**config.mk**
```make
export PLATFORM = asap7
export DESIGN_NAME = ex_mul_seq
export DESIGN_NICKNAME = d
export VERILOG_FILES = /design/src/rtl/ex_pkg.sv /design/src/rtl/ex_alu_mux.sv /design/src/rtl/ex_mul_seq.sv
export SDC_FILE = /design/constraint.sdc
export NUM_CORES = 1
export LEC_CHECK = 0
export BUFFER_PORTS_ARGS = -buffer_cell BUFx2_ASAP7_75t_R
export CAP_MARGIN = 20
export CORE_ASPECT_RATIO = 0.5
export CORE_MARGIN = 1
export CORE_UTILIZATION = 49
export CORNER = BC
export CTS_CLUSTER_DIAMETER = 10
export DETAILED_ROUTE_END_ITERATION = 8
export PLACE_DENSITY = 0.77
export REMOVE_ABC_BUFFERS = 1
export SLEW_MARGIN = 20
export SYNTH_ARGS = -nofsm -noshare
export SYNTH_HDL_FRONTEND = slang
export SYNTH_SLANG_ARGS = --single-unit
```
**constraint.sdc**
```tcl
# times in ps, capacitances in fF
create_clock -name clk -period 221 [get_ports clk]
set_clock_uncertainty 5 [all_clocks]
set_input_delay 33.15 -clock clk [delete_from_list [all_inputs] [get_ports clk]]
set_output_delay 33.15 -clock clk [all_outputs]
set_load 5 [all_outputs]
```
**src/rtl/ex_pkg.sv**
```systemverilog
// Shared EX-stage definitions: ALU function codes, sequencer state encoding, widths.
package ex_pkg;

  localparam int DATA_W    = 32;
  localparam int MUL_ITERS = 32;

  localparam logic [4:0] FS_PASS = 5'b00000;
  localparam logic [4:0] FS_ADD  = 5'b00010;
  localparam logic [4:0] FS_SUB  = 5'b00100;

  typedef enum logic [1:0] {
    IDLE = 2'd0,
    RUN  = 2'd1,
    NEG  = 2'd2,
    DONE = 2'd3
  } mul_state_e;

  function automatic logic [2*DATA_W-1:0] neg2x(input logic [2*DATA_W-1:0] v);
    return ~v + {{(2*DATA_W-1){1'b0}}, 1'b1};
  endfunction

endpackage

```
**src/rtl/ex_alu_mux.sv**
```systemverilog
// Ownership mux in front of EX: pipeline controls pass through unless the
// multiply sequencer owns the ALU; memory write can be suppressed independently.
module ex_alu_mux
  import ex_pkg::*;
(
  input  logic              sel_seq,
  input  logic              mw_kill,
  input  logic [4:0]        pl_fs,
  input  logic [4:0]        pl_sh,
  input  logic [DATA_W-1:0] pl_a,
  input  logic [DATA_W-1:0] pl_b,
  input  logic              pl_mw,
  input  logic [4:0]        seq_fs,
  input  logic [4:0]        seq_sh,
  input  logic [DATA_W-1:0] seq_a,
  input  logic [DATA_W-1:0] seq_b,
  output logic [4:0]        alu_fs,
  output logic [4:0]        alu_sh,
  output logic [DATA_W-1:0] alu_a,
  output logic [DATA_W-1:0] alu_b,
  output logic              alu_mw
);

  always_comb begin
    alu_fs = pl_fs;
    alu_sh = pl_sh;
    alu_a  = pl_a;
    alu_b  = pl_b;
    alu_mw = pl_mw & ~mw_kill;
    if (sel_seq) begin
      alu_fs = seq_fs;
      alu_sh = seq_sh;
      alu_a  = seq_a;
      alu_b  = seq_b;
      alu_mw = 1'b0;
    end
  end

endmodule

```
**src/rtl/ex_mul_seq.sv**
```systemverilog
// Shift-and-add 32x32 multiply sequencer that borrows the EX ALU and stalls the pipeline.
// Optional signed support is enabled by defining EX_MUL_SEQ_SIGNED_EN.
module ex_mul_seq
  import ex_pkg::*;
(
  input  logic        clk,
  input  logic        reset,
  input  logic        start,
  input  logic        sgn,
  input  logic [31:0] mul_a,
  input  logic [31:0] mul_b,
  input  logic [4:0]  pl_fs,
  input  logic [4:0]  pl_sh,
  input  logic [31:0] pl_a,
  input  logic [31:0] pl_b,
  input  logic        pl_mw,
  input  logic [31:0] alu_f,
  input  logic        alu_c,
  output logic [4:0]  alu_fs,
  output logic [4:0]  alu_sh,
  output logic [31:0] alu_a,
  output logic [31:0] alu_b,
  output logic        alu_mw,
  output logic        busy,
  output logic        stall,
  output logic        done,
  output logic [31:0] prod_hi,
  output logic [31:0] prod_lo
);

  mul_state_e        state_q, state_d;
  logic [DATA_W-1:0] mcand_q, mcand_d;
  logic [DATA_W-1:0] mq_q, mq_d;
  logic [DATA_W-1:0] acc_hi_q, acc_hi_d;
  logic [DATA_W-1:0] prod_hi_q, prod_hi_d;
  logic [DATA_W-1:0] prod_lo_q, prod_lo_d;
  logic [4:0]        cnt_q, cnt_d;
  logic              neg_pend_q, neg_pend_d;

  logic [DATA_W-1:0] a_mag, b_mag;
  logic              neg_req;
  logic              sel_seq, mw_kill;
  logic [DATA_W-1:0] seq_b;

`ifdef EX_MUL_SEQ_SIGNED_EN
  function automatic logic [DATA_W-1:0] mag(input logic signed [DATA_W-1:0] v);
    return (v < 0) ? DATA_W'(-v) : DATA_W'(v);
  endfunction

  // The most negative operand's magnitude 0x80000000 is correct when read unsigned.
  always_comb begin
    a_mag   = sgn ? mag(mul_a) : mul_a;
    b_mag   = sgn ? mag(mul_b) : mul_b;
    neg_req = sgn & (mul_a[31] ^ mul_b[31]);
  end
`else
  logic unused_sgn;
  assign unused_sgn = sgn;
  assign a_mag      = mul_a;
  assign b_mag      = mul_b;
  assign neg_req    = 1'b0;
`endif

  assign seq_b = mq_q[0] ? mcand_q : '0;

  always_comb begin
    state_d    = state_q;
    mcand_d    = mcand_q;
    mq_d       = mq_q;
    acc_hi_d   = acc_hi_q;
    cnt_d      = cnt_q;
    neg_pend_d = neg_pend_q;
    prod_hi_d  = prod_hi_q;
    prod_lo_d  = prod_lo_q;
    sel_seq    = 1'b0;
    mw_kill    = 1'b0;
    busy       = 1'b0;
    done       = 1'b0;
    unique case (state_q)
      IDLE: begin
        if (start) begin
          mcand_d    = a_mag;
          mq_d       = b_mag;
          acc_hi_d   = '0;
          cnt_d      = '0;
          neg_pend_d = neg_req;
          state_d    = RUN;
        end
      end
      RUN: begin
        sel_seq = 1'b1;
        busy    = 1'b1;
        // The ALU carry becomes the new top bit as the 64-bit pair shifts right.
        {acc_hi_d, mq_d} = {alu_c, alu_f, mq_q[DATA_W-1:1]};
        cnt_d = cnt_q + 5'd1;
        if (cnt_q == 5'(MUL_ITERS - 1)) state_d = neg_pend_q ? NEG : DONE;
      end
      NEG: begin
        busy             = 1'b1;
        mw_kill          = 1'b1;
        {acc_hi_d, mq_d} = neg2x({acc_hi_q, mq_q});
        state_d          = DONE;
      end
      DONE: begin
        done      = 1'b1;
        prod_hi_d = acc_hi_q;
        prod_lo_d = mq_q;
        state_d   = IDLE;
      end
      default: state_d = IDLE;
    endcase
  end

  always_ff @(posedge clk) begin
    if (reset) begin
      state_q    <= IDLE;
      mcand_q    <= '0;
      mq_q       <= '0;
      acc_hi_q   <= '0;
      cnt_q      <= '0;
      neg_pend_q <= 1'b0;
      prod_hi_q  <= '0;
      prod_lo_q  <= '0;
    end else begin
      state_q    <= state_d;
      mcand_q    <= mcand_d;
      mq_q       <= mq_d;
      acc_hi_q   <= acc_hi_d;
      cnt_q      <= cnt_d;
      neg_pend_q <= neg_pend_d;
      prod_hi_q  <= prod_hi_d;
      prod_lo_q  <= prod_lo_d;
    end
  end

  assign stall   = busy;
  assign prod_hi = prod_hi_q;
  assign prod_lo = prod_lo_q;

  ex_alu_mux u_alu_mux (
    .sel_seq (sel_seq),
    .mw_kill (mw_kill),
    .pl_fs   (pl_fs),
    .pl_sh   (pl_sh),
    .pl_a    (pl_a),
    .pl_b    (pl_b),
    .pl_mw   (pl_mw),
    .seq_fs  (FS_ADD),
    .seq_sh  (5'd0),
    .seq_a   (acc_hi_q),
    .seq_b   (seq_b),
    .alu_fs  (alu_fs),
    .alu_sh  (alu_sh),
    .alu_a   (alu_a),
    .alu_b   (alu_b),
    .alu_mw  (alu_mw)
  );

endmodule

```
==> results by stage, run 1 <==
Placement:
- During placement, the flow inserted port buffers numbering approximately 320.
- The instance area after placement is ~180 um2.
- Including well taps, the total number of placed cells is 1702.
- The HPWL after detailed placement is roughly 3.2 mm.
- The placer congestion estimate is 0.610.

Detailed routing:
- The number of DRC markers after the initial detailed-route iteration is between 400 and 500.
- The first-pass detailed-route iteration total is 4.
- The routed via count is ~16000.
- For this run, design rule violations remaining after detail routing come to 0.
- The detailed-route wire length is 5.00 mm.
- Once detail routing completed, the nets flagged for antenna violations numbered 0.
- The wire length per cell after detailed routing is between 2 and 3 um.
- In the routed layout, each cell is associated on average with a via count of between 8 and 9.

Floorplan:
- The core area is a little over 300 um2.
- The die height is roughly 14 um.
- The die width is about 27 um.
- The number of core rows is between 40 and 50.
- The area enclosed by the die boundary is approximately 390 um2.
- The top-level port count is approximately 320.
- The initial cell density of the core is 0.505.

STA:
- The transition time of the tightest slew-check pin is between 100 and 150 ps.
- Measured against its own limit, the worst slew margin works out to 0.619.
- For this run, the top clock speed supported by timing is between 3 and 4 GHz.
- The number of hold violations in the final report was 0.
- Setup repair after global routing could not meet its margin everywhere.
- In the post-route analysis, the smallest setup slack over all paths is -40.6 ps.
- The count of pins over their slew limit came to 0.
- Of the available clock period, the critical path in the final layout requires 1.18.
- The hold slack is about 2.5 ps.
- The worst path in the final design needs a cycle of between 200 and 300 ps, including I/O delays and setup.
- The final count of negative-setup-slack endpoints is 172.

Synth:
- The share of synthesized cell area in and, or, nand and nor gates is 0.251.
- The compound-gate portion of the synthesized area came to 0.307.
- By area, the combinational part of the netlist is dominated by compound AO/OA/AOI/OAI gates.
- The most frequently used flop master after synthesis is DFFHQNx1_ASAP7_75t_R.
- The XOR/XNOR share of the synthesized area is 0.0158.
- The combined area of all synthesized cells is 153 um2.
- The average cell area after synthesis is between 0.1 and 0.15 um2.
- After synthesis, the share of flip-flops with an asynchronous set or reset is 0.
- For this run, the register share of the synthesized area comes to 0.319.
- The count of distinct cell types in the synthesized netlist is 38.
- Of the total synthesized cell area, the portion taken by full adders, half adders and majority gates is 0.
- The number of storage elements in the synthesis netlist is around 170.
- The number of warnings printed during yosys synthesis is 1.
- The synthesized netlist cell count is 1271.

Worst setup path:
- STA classifies the critical path startpoint as a register.
- The required arrival time at the worst endpoint is 183 ps.
- The data arrival time of the critical path is around 220 ps.
- The endpoint class of the critical path is a primary output.
- Of all nets on the critical path, the largest fanout is 42.
- The path type of the worst setup path is reg -> out.
- The reg2reg setup slack is -25 ps.

Pwr:
- The worst vdd rail ir drop is 9250 uV.
- Summed over all cells, the static leakage comes to approximately 160 nW.
- Power comes to 0.00407 W.
- Power spread over the standard cell area amounts to roughly 19000 nW/um2.

Global routing:
- The maximum number of pins on one net before global-route repair is between 100 and 150.
- Global routing finished with a remaining overflow of 0.
- The overall track demand over capacity in global routing is 0.145.
- The first global-routing pass estimated ~7.3 mm of wire.
- The via count of the first global-routing pass was about 14000.

Cells and area:
- The library cell used most frequently in the layout, excluding fill and tap cells, is BUFx2_ASAP7_75t_R.
- The area of all placed cells without fillers is about 220 um2.
- Fill cells in the final layout number 1262.
- Relative to the synthesized area, the layout overhead comes to 43.1%.
- The number of antenna diodes in the final layout is 0.
- The final net count is 1988.
- The final core area utilization is 0.722.
- In the layout the commonest cells are BUFx2_ASAP7_75t_R (330), BUFx3_ASAP7_75t_R (221), DFFHQNx1_ASAP7_75t_R (165).
- Of the cells placed in the final design, the portion with a size suffix greater than 1 is 0.506.
- Excluding fillers, the count of instances in the completed layout stands at around 1900.
- The area occupied by multi-input gates is approximately 91 um2.
- The sequential cell area is ~49 um2.

Job:
- Max-cap violations in this run came to 0.

Clock tree:
- The CTS sink count is between 150 and 200.
- The CTS buffer count is 17.
- After clock tree synthesis, the clock-pin slew on the worst setup and hold paths is roughly 13 ps.
- The H-tree was split into 4 levels.
- The CTS tree is done.
- The source-to-sink clock delay at the later pin of the worst-skew pair is slightly above 60 ps.
- The library cell used as clock root buffer is BUFx8_ASAP7_75t_R.
- The clock passes through at most 2 buffers.

Run status:
- The final reports fail on setup timing.
- The flow ran to the end, but the final reports show violations.

Min path:
- The class of the tightest hold or removal check is in -> reg.
==> through the flow <==
step                setup TNS [ps]  setup WS [ps]
finish                       -3623          -40.6
global route                 -4563          -43.8
CTS                          -2777          -35.4
detailed placement            -166          -10.4
global placement              -126          -8.57
floorplan                   -83832           -536
==> power by group <==
group | leakage, nW | internal [W] | switching, W | total (W)
Clock | 9.20 | 0.00115 | 0.000560 | 0.00171
Combinational | 121 | 0.000568 | 0.000535 | 0.00110
Sequential | 27.3 | 0.00121 | 0.0000445 | 0.00125
==> flip-flops by register name (all words and copies together) (netlist names) <==
name      count
prod_hi      32
mq_q         32
cnt_q         5
acc_hi_q     32
prod_lo      32
state_q       2
mcand_q      32
==> synthesized netlist by cell type, drive strengths merged (2+ instances only) <==
| library cell | number | area share |
|---|---|---|
| AO21 | 76 | 0.044 |
| OAI21 | 86 | 0.066 |
| NOR3 | 5 | 0.0053 |
| AOI22 | 2 | 0.0019 |
| AND2 | 43 | 0.025 |
| AO22 | 27 | 0.023 |
| DFFHQN | 167 | 0.32 |
| AND4 | 52 | 0.036 |
| NAND3 | 3 | 0.0032 |
| AND5 | 31 | 0.027 |
| NAND2 | 114 | 0.065 |
| INV | 154 | 0.044 |
| AO221 | 28 | 0.027 |
| XNOR2 | 15 | 0.016 |
| AOI211 | 9 | 0.010 |
| OA21 | 21 | 0.014 |
| AO32 | 20 | 0.015 |
| AOI21 | 13 | 0.0099 |
| AOI221 | 5 | 0.0067 |
| OR2 | 3 | 0.0017 |
| AND3 | 82 | 0.047 |
| OR3 | 47 | 0.027 |
| NOR2 | 23 | 0.013 |
| BUF | 129 | 0.064 |
| OA211 | 111 | 0.085 |
==> worst paths after layout <==
kind                            startpoint      endpoint  depth (start not counted)
worst max register to register  state_q[1]  acc_hi_q[27]                         11
worst max-delay path            state_q[0]          done                          5
worst min register to register    cnt_q[3]      cnt_q[3]                          2
worst min-delay path             alu_f[30]  acc_hi_q[29]                          3
==> worst max-delay path, cell delays in order (launching register included) <==
cell                  delay [ps]
DFFHQNx2_ASAP7_75t_R          48
BUFx3_ASAP7_75t_R             20
OR2x2_ASAP7_75t_R             22
INVx3_ASAP7_75t_R             13
BUFx24_ASAP7_75t_R            22
BUFx12f_ASAP7_75t_R           21
==> metal layers <==
layer	global-route usage	wire length (um)	up-vias
M7	0	0	-
M6	0	0	0
M5	0.0550	297	0
M4	0.0601	824	358
M3	0.287	2350	1581
M2	0.307	1520	8024
M1	-	-	5624
==> cell type report <==
cell class                      count  area share
Clock buffer                       27      0.0395
Inverter                          154      0.0315
Timing Repair Buffer              649       0.276
Tap cell                           90      0.0120
Sequential cell                   167       0.223
Clock inverter                      5     0.00254
Multi-Input combinational cell    823       0.415
==> cells by family (layout without fill, tap and decap cells) <==
logic type | after synthesis | in the layout
AND/OR/NAND/NOR | 404 | 406
XOR/XNOR | 15 | 15
AO/OA/AOI/OAI | 402 | 402
buffers and inverters | 283 | 835
flip-flops | 167 | 167
==> repair_timing <==
item / in CTS / in global routing
setup buffers: 41 / 22
endpoints found under the hold margin: 59 / 0
hold buffers: 92 / 0
pin swaps: 60 / 44
gates resized for setup: 170 / 94
endpoints found under the setup margin: 101 / 158
cloned: 17 / 13
Power figures use the tool's default switching activity.
==> inputs of run 2 (changes only) <==
--- a/config.mk
+++ b/config.mk
@@ -15,6 +15,7 @@
 export DETAILED_ROUTE_END_ITERATION = 8
 export PLACE_DENSITY = 0.77
 export REMOVE_ABC_BUFFERS = 1
+export SETUP_SLACK_MARGIN = 5.0
 export SLEW_MARGIN = 20
 export SYNTH_ARGS = -nofsm -noshare
 export SYNTH_HDL_FRONTEND = slang
==> run 2 against run 1 <==
  * The run still ends with setup timing unresolved
  * Setup slack got worse by 2.8 ps
  * Global-route usage about the same
  * Sequential share of layout area about the same
  * Final cell count decreased by 0.26%
  * Largest cell class unchanged
  * Total power decreased by 0.13%
  * Combinational power about the same
  * Die area unchanged
  * Via count decreased by 0.96%
  * Count of clock-buffer cells in the layout unchanged
  * Non-clock buffer count decreased by 5
  * Critical path type unchanged
==> results by stage, run 2 (same netlist as run 1, synthesis figures left out) <==
Run status:
- The flow ran to the end, but the final reports show violations.
- The checks that failed: setup timing.

Worst setup path:
- The biggest fanout along the worst timing path is 42.
- Data on the critical path is required at its endpoint by roughly 180 ps.
- The path type of the worst setup path is reg -> out.
- The endpoint class of the critical path is a primary output.
- The maximum single-stage delay on the critical path is around 48 ps.
- The number of buffers and inverters on the critical path is 4.
- The endpoint identified for the worst register-to-register timing path is mq_q[2].
- The worst setup path is launched from a register.
- Traced cell by cell, the critical path runs through BUFx3 > OR2x2 > INVx3 > BUFx24 > BUFx12f.
- The data arrival time of the critical path is 226 ps.
- The reg2reg setup slack is -28 ps.
- The cell count of the worst reg-to-reg path is 11.
- The cell family contributing the most delay on the critical path is buffers and inverters.
- The startpoint of the most critical register-to-register path is state_q[1].
- The largest individual stage delay along the critical path comes from the cell DFFHQNx2_ASAP7_75t_R.

Clock tree:
- The largest buffer count on any clock path is 2.
- The source-to-sink clock delay at the later pin of the worst-skew pair is 62 ps.
- Counting the buffers created by CTS gives 17.
- The CTS tree is done.
- After clock tree synthesis, the clock-pin slew on the worst setup and hold paths is between 10 and 15 ps.
- In this run the clock root is driven by a BUFx8_ASAP7_75t_R.
- The clock drives between 150 and 200 sinks.
- In this run the number of H-tree levels came out at 4.

Pwr:
- The worst vdd rail ir drop is 9290 uV.
- For this design the ratio of total power to cell area is 18600 nW/um2.
- The share of total power dissipated in sequential elements is 0.309.
- The part of the power in the clock network is 0.422.
- The analysis attributes to cell leakage a power of ~160 nW.
- The internal power contribution is about 0.0029 W.
- Of the total power, combinational logic draws 0.269.
- The switching power is around 0.0011 W.
- The net switching fraction of the power is 0.281.

Detailed routing:
- In the detailed route, the total length drawn on M4 is 780 um.
- Wire segments on M3 add up to between 2 and 2.5 mm in the final route.
- For this block, the via count after detailed routing is between 15000 and 20000.
- For this run, the detailed router's first-pass iteration total came to 4.
- The wire length per cell after detailed routing is 2.60 um.
- The detailed router put a total of around 1.5 mm of wire on M2.
- The number of DRC markers after the initial detailed-route iteration is around 430.
- The count of nets left with antenna violations once routing finished came out at 0.
- The detailed-route wire length is approximately 5 mm.
- The average vias per placed instance is between 8 and 9.
- The number of design rule violations left after detail routing is 0.

STA:
- Across all setup checks in the final design, the least slack found is -43.4 ps.
- The maximum operating frequency is 3.78 GHz.
- The count of pins over their slew limit is 0.
- In the finished design, the share of the clock period the worst path needs comes to 1.20.
- For the finished layout, the period the worst path requires is about 260 ps.
- The final count of negative-setup-slack endpoints is between 150 and 200.
- The number of hold violations in the final report was 0.
- Setup repair after global routing could not meet its margin everywhere.
- The normalized max-slew margin is 0.577.
- The transition time of the tightest slew-check pin is ~140 ps.

Floorplan:
- The area enclosed by the die boundary is slightly below 400 um2.
- For this design the top-level I/O count stands at ~320.
- The core area is slightly above 300 um2.
- The initial cell density of the core is 0.505.
- The number of core rows is 45.
- From bottom edge to top edge, the die measures 14.5 um.
- The die width is 27.0 um.

Min path:
- The hold path endpoint is acc_hi_q[22].
- The cell count of the worst hold path is 3.
- The class of the tightest hold or removal check is in -> reg.
- In this run the most critical hold path is launched from alu_f[23].

Cells and area:
- The share of layout cells above drive strength 1 is 0.512.
- The final core area utilization is 0.721.
- In the layout the commonest cells are BUFx2_ASAP7_75t_R (340), BUFx3_ASAP7_75t_R (215), DFFHQNx1_ASAP7_75t_R (165).
- Leaving out fill and tap cells, the most frequent cell in the layout is BUFx2_ASAP7_75t_R.
- From synthesis to final layout, the design area changed by 42.9%.
- After filler insertion, the fill cell instance count of the layout stands at about 1300.
- The number of inserted diodes is 0.
- The filler-free cell count of the finished design is about 1900.
- After the last flow step, the layout net total stands at 1983.
- Once layout is done, the placed cells without fillers occupy 218 um2.

Global routing:
- The overall track demand over capacity in global routing is 0.146.
- The maximum number of pins on one net before global-route repair is around 130.
- The wire length of the first global-routing pass is 7.28 mm.
- Summed over all layers, the global routing overflow is 0.
- The via count of the first global-routing pass is 14210.

Placement:
- In this run, placement finished with an instance count of ~1700.
- The instance area after placement is about 180 um2.
- The placer congestion estimate is approximately 0.61.
- Input and output buffers added on the ports amount to 316.
- At the placement stage, the worst setup path has a slack of -10.4 ps.
- Summed over all nets, the half-perimeter wirelength after detailed placement is between 3 and 4 mm.

Job:
- Max-cap violations in this run came to 0.
==> run 2: how the worst max path moves through the flow <==
stage	start	end	cells after the start
after floorplan	state_q[1]	acc_hi_q[27]	6
after global placement	mq_q[6]	mq_q[19]	8
after detailed placement	mq_q[4]	mq_q[19]	8
after CTS	state_q[1]	alu_b[14]	5
after global routing	state_q[0]	done	5
final	state_q[0]	done	5
==> run 2: power by group through the flow <==
stage	clock network, W	logic [W]	registers, W
floorplan	0	0.000538	0.00132
global placement	0	0.000879	0.00128
detailed placement	0	0.000888	0.00128
CTS	0.00171	0.00102	0.00125
global route	0.00175	0.00112	0.00126
finish	0.00171	0.00109	0.00125
==> run 2: timing repair <==
item,CTS,global route
pin swaps,58,32
gates cloned,18,6
hold buffers,90,3
endpoints found under the setup margin,110,179
endpoints found under the hold margin,57,3
gates resized for setup,150,103
setup buffers,45,20
==> run 2: stage by stage <==
stage	total power, W	TNS [ps]	hold slack, ps
3_5_place_dp	0.00217	-166	43.8
2_1_floorplan	0.00186	-83832	22.9
4_1_cts	0.00399	-3034	0.461
3_3_place_gp	0.00216	-126	42.7
5_1_grt	0.00413	-4612	0.821
6_report	0.00406	-3861	3.72
==> run 2: cell type report <==
cell class,instances,area [um2],area share
multi-input cells,823,91.4,0.419
repair buffers,644,59.3,0.272
flip-flops and latches,167,48.7,0.223
clock buffers,27,8.63,0.0396
inverters,154,6.91,0.0317
well taps,90,2.62,0.0120
clock inverters,5,0.554,0.00254
==> run 2: worst min-delay path: stages <==
cell	delay, ps
BUFx2_ASAP7_75t_R	11
AO32x1_ASAP7_75t_R	16
OR3x1_ASAP7_75t_R	19
==> run 2: metal layers <==
| layer | global-route usage | up-vias | part of all wire |
|---|---|---|---|
| M5 | 0.0521 | 2 | 0.061 |
| M1 | - | 5614 | - |
| M4 | 0.0604 | 329 | 0.16 |
| M6 | 0 | 0 | 0.00060 |
| M7 | 0 | - | 0 |
| M2 | 0.309 | 8029 | 0.31 |
| M3 | 0.288 | 1463 | 0.48 |
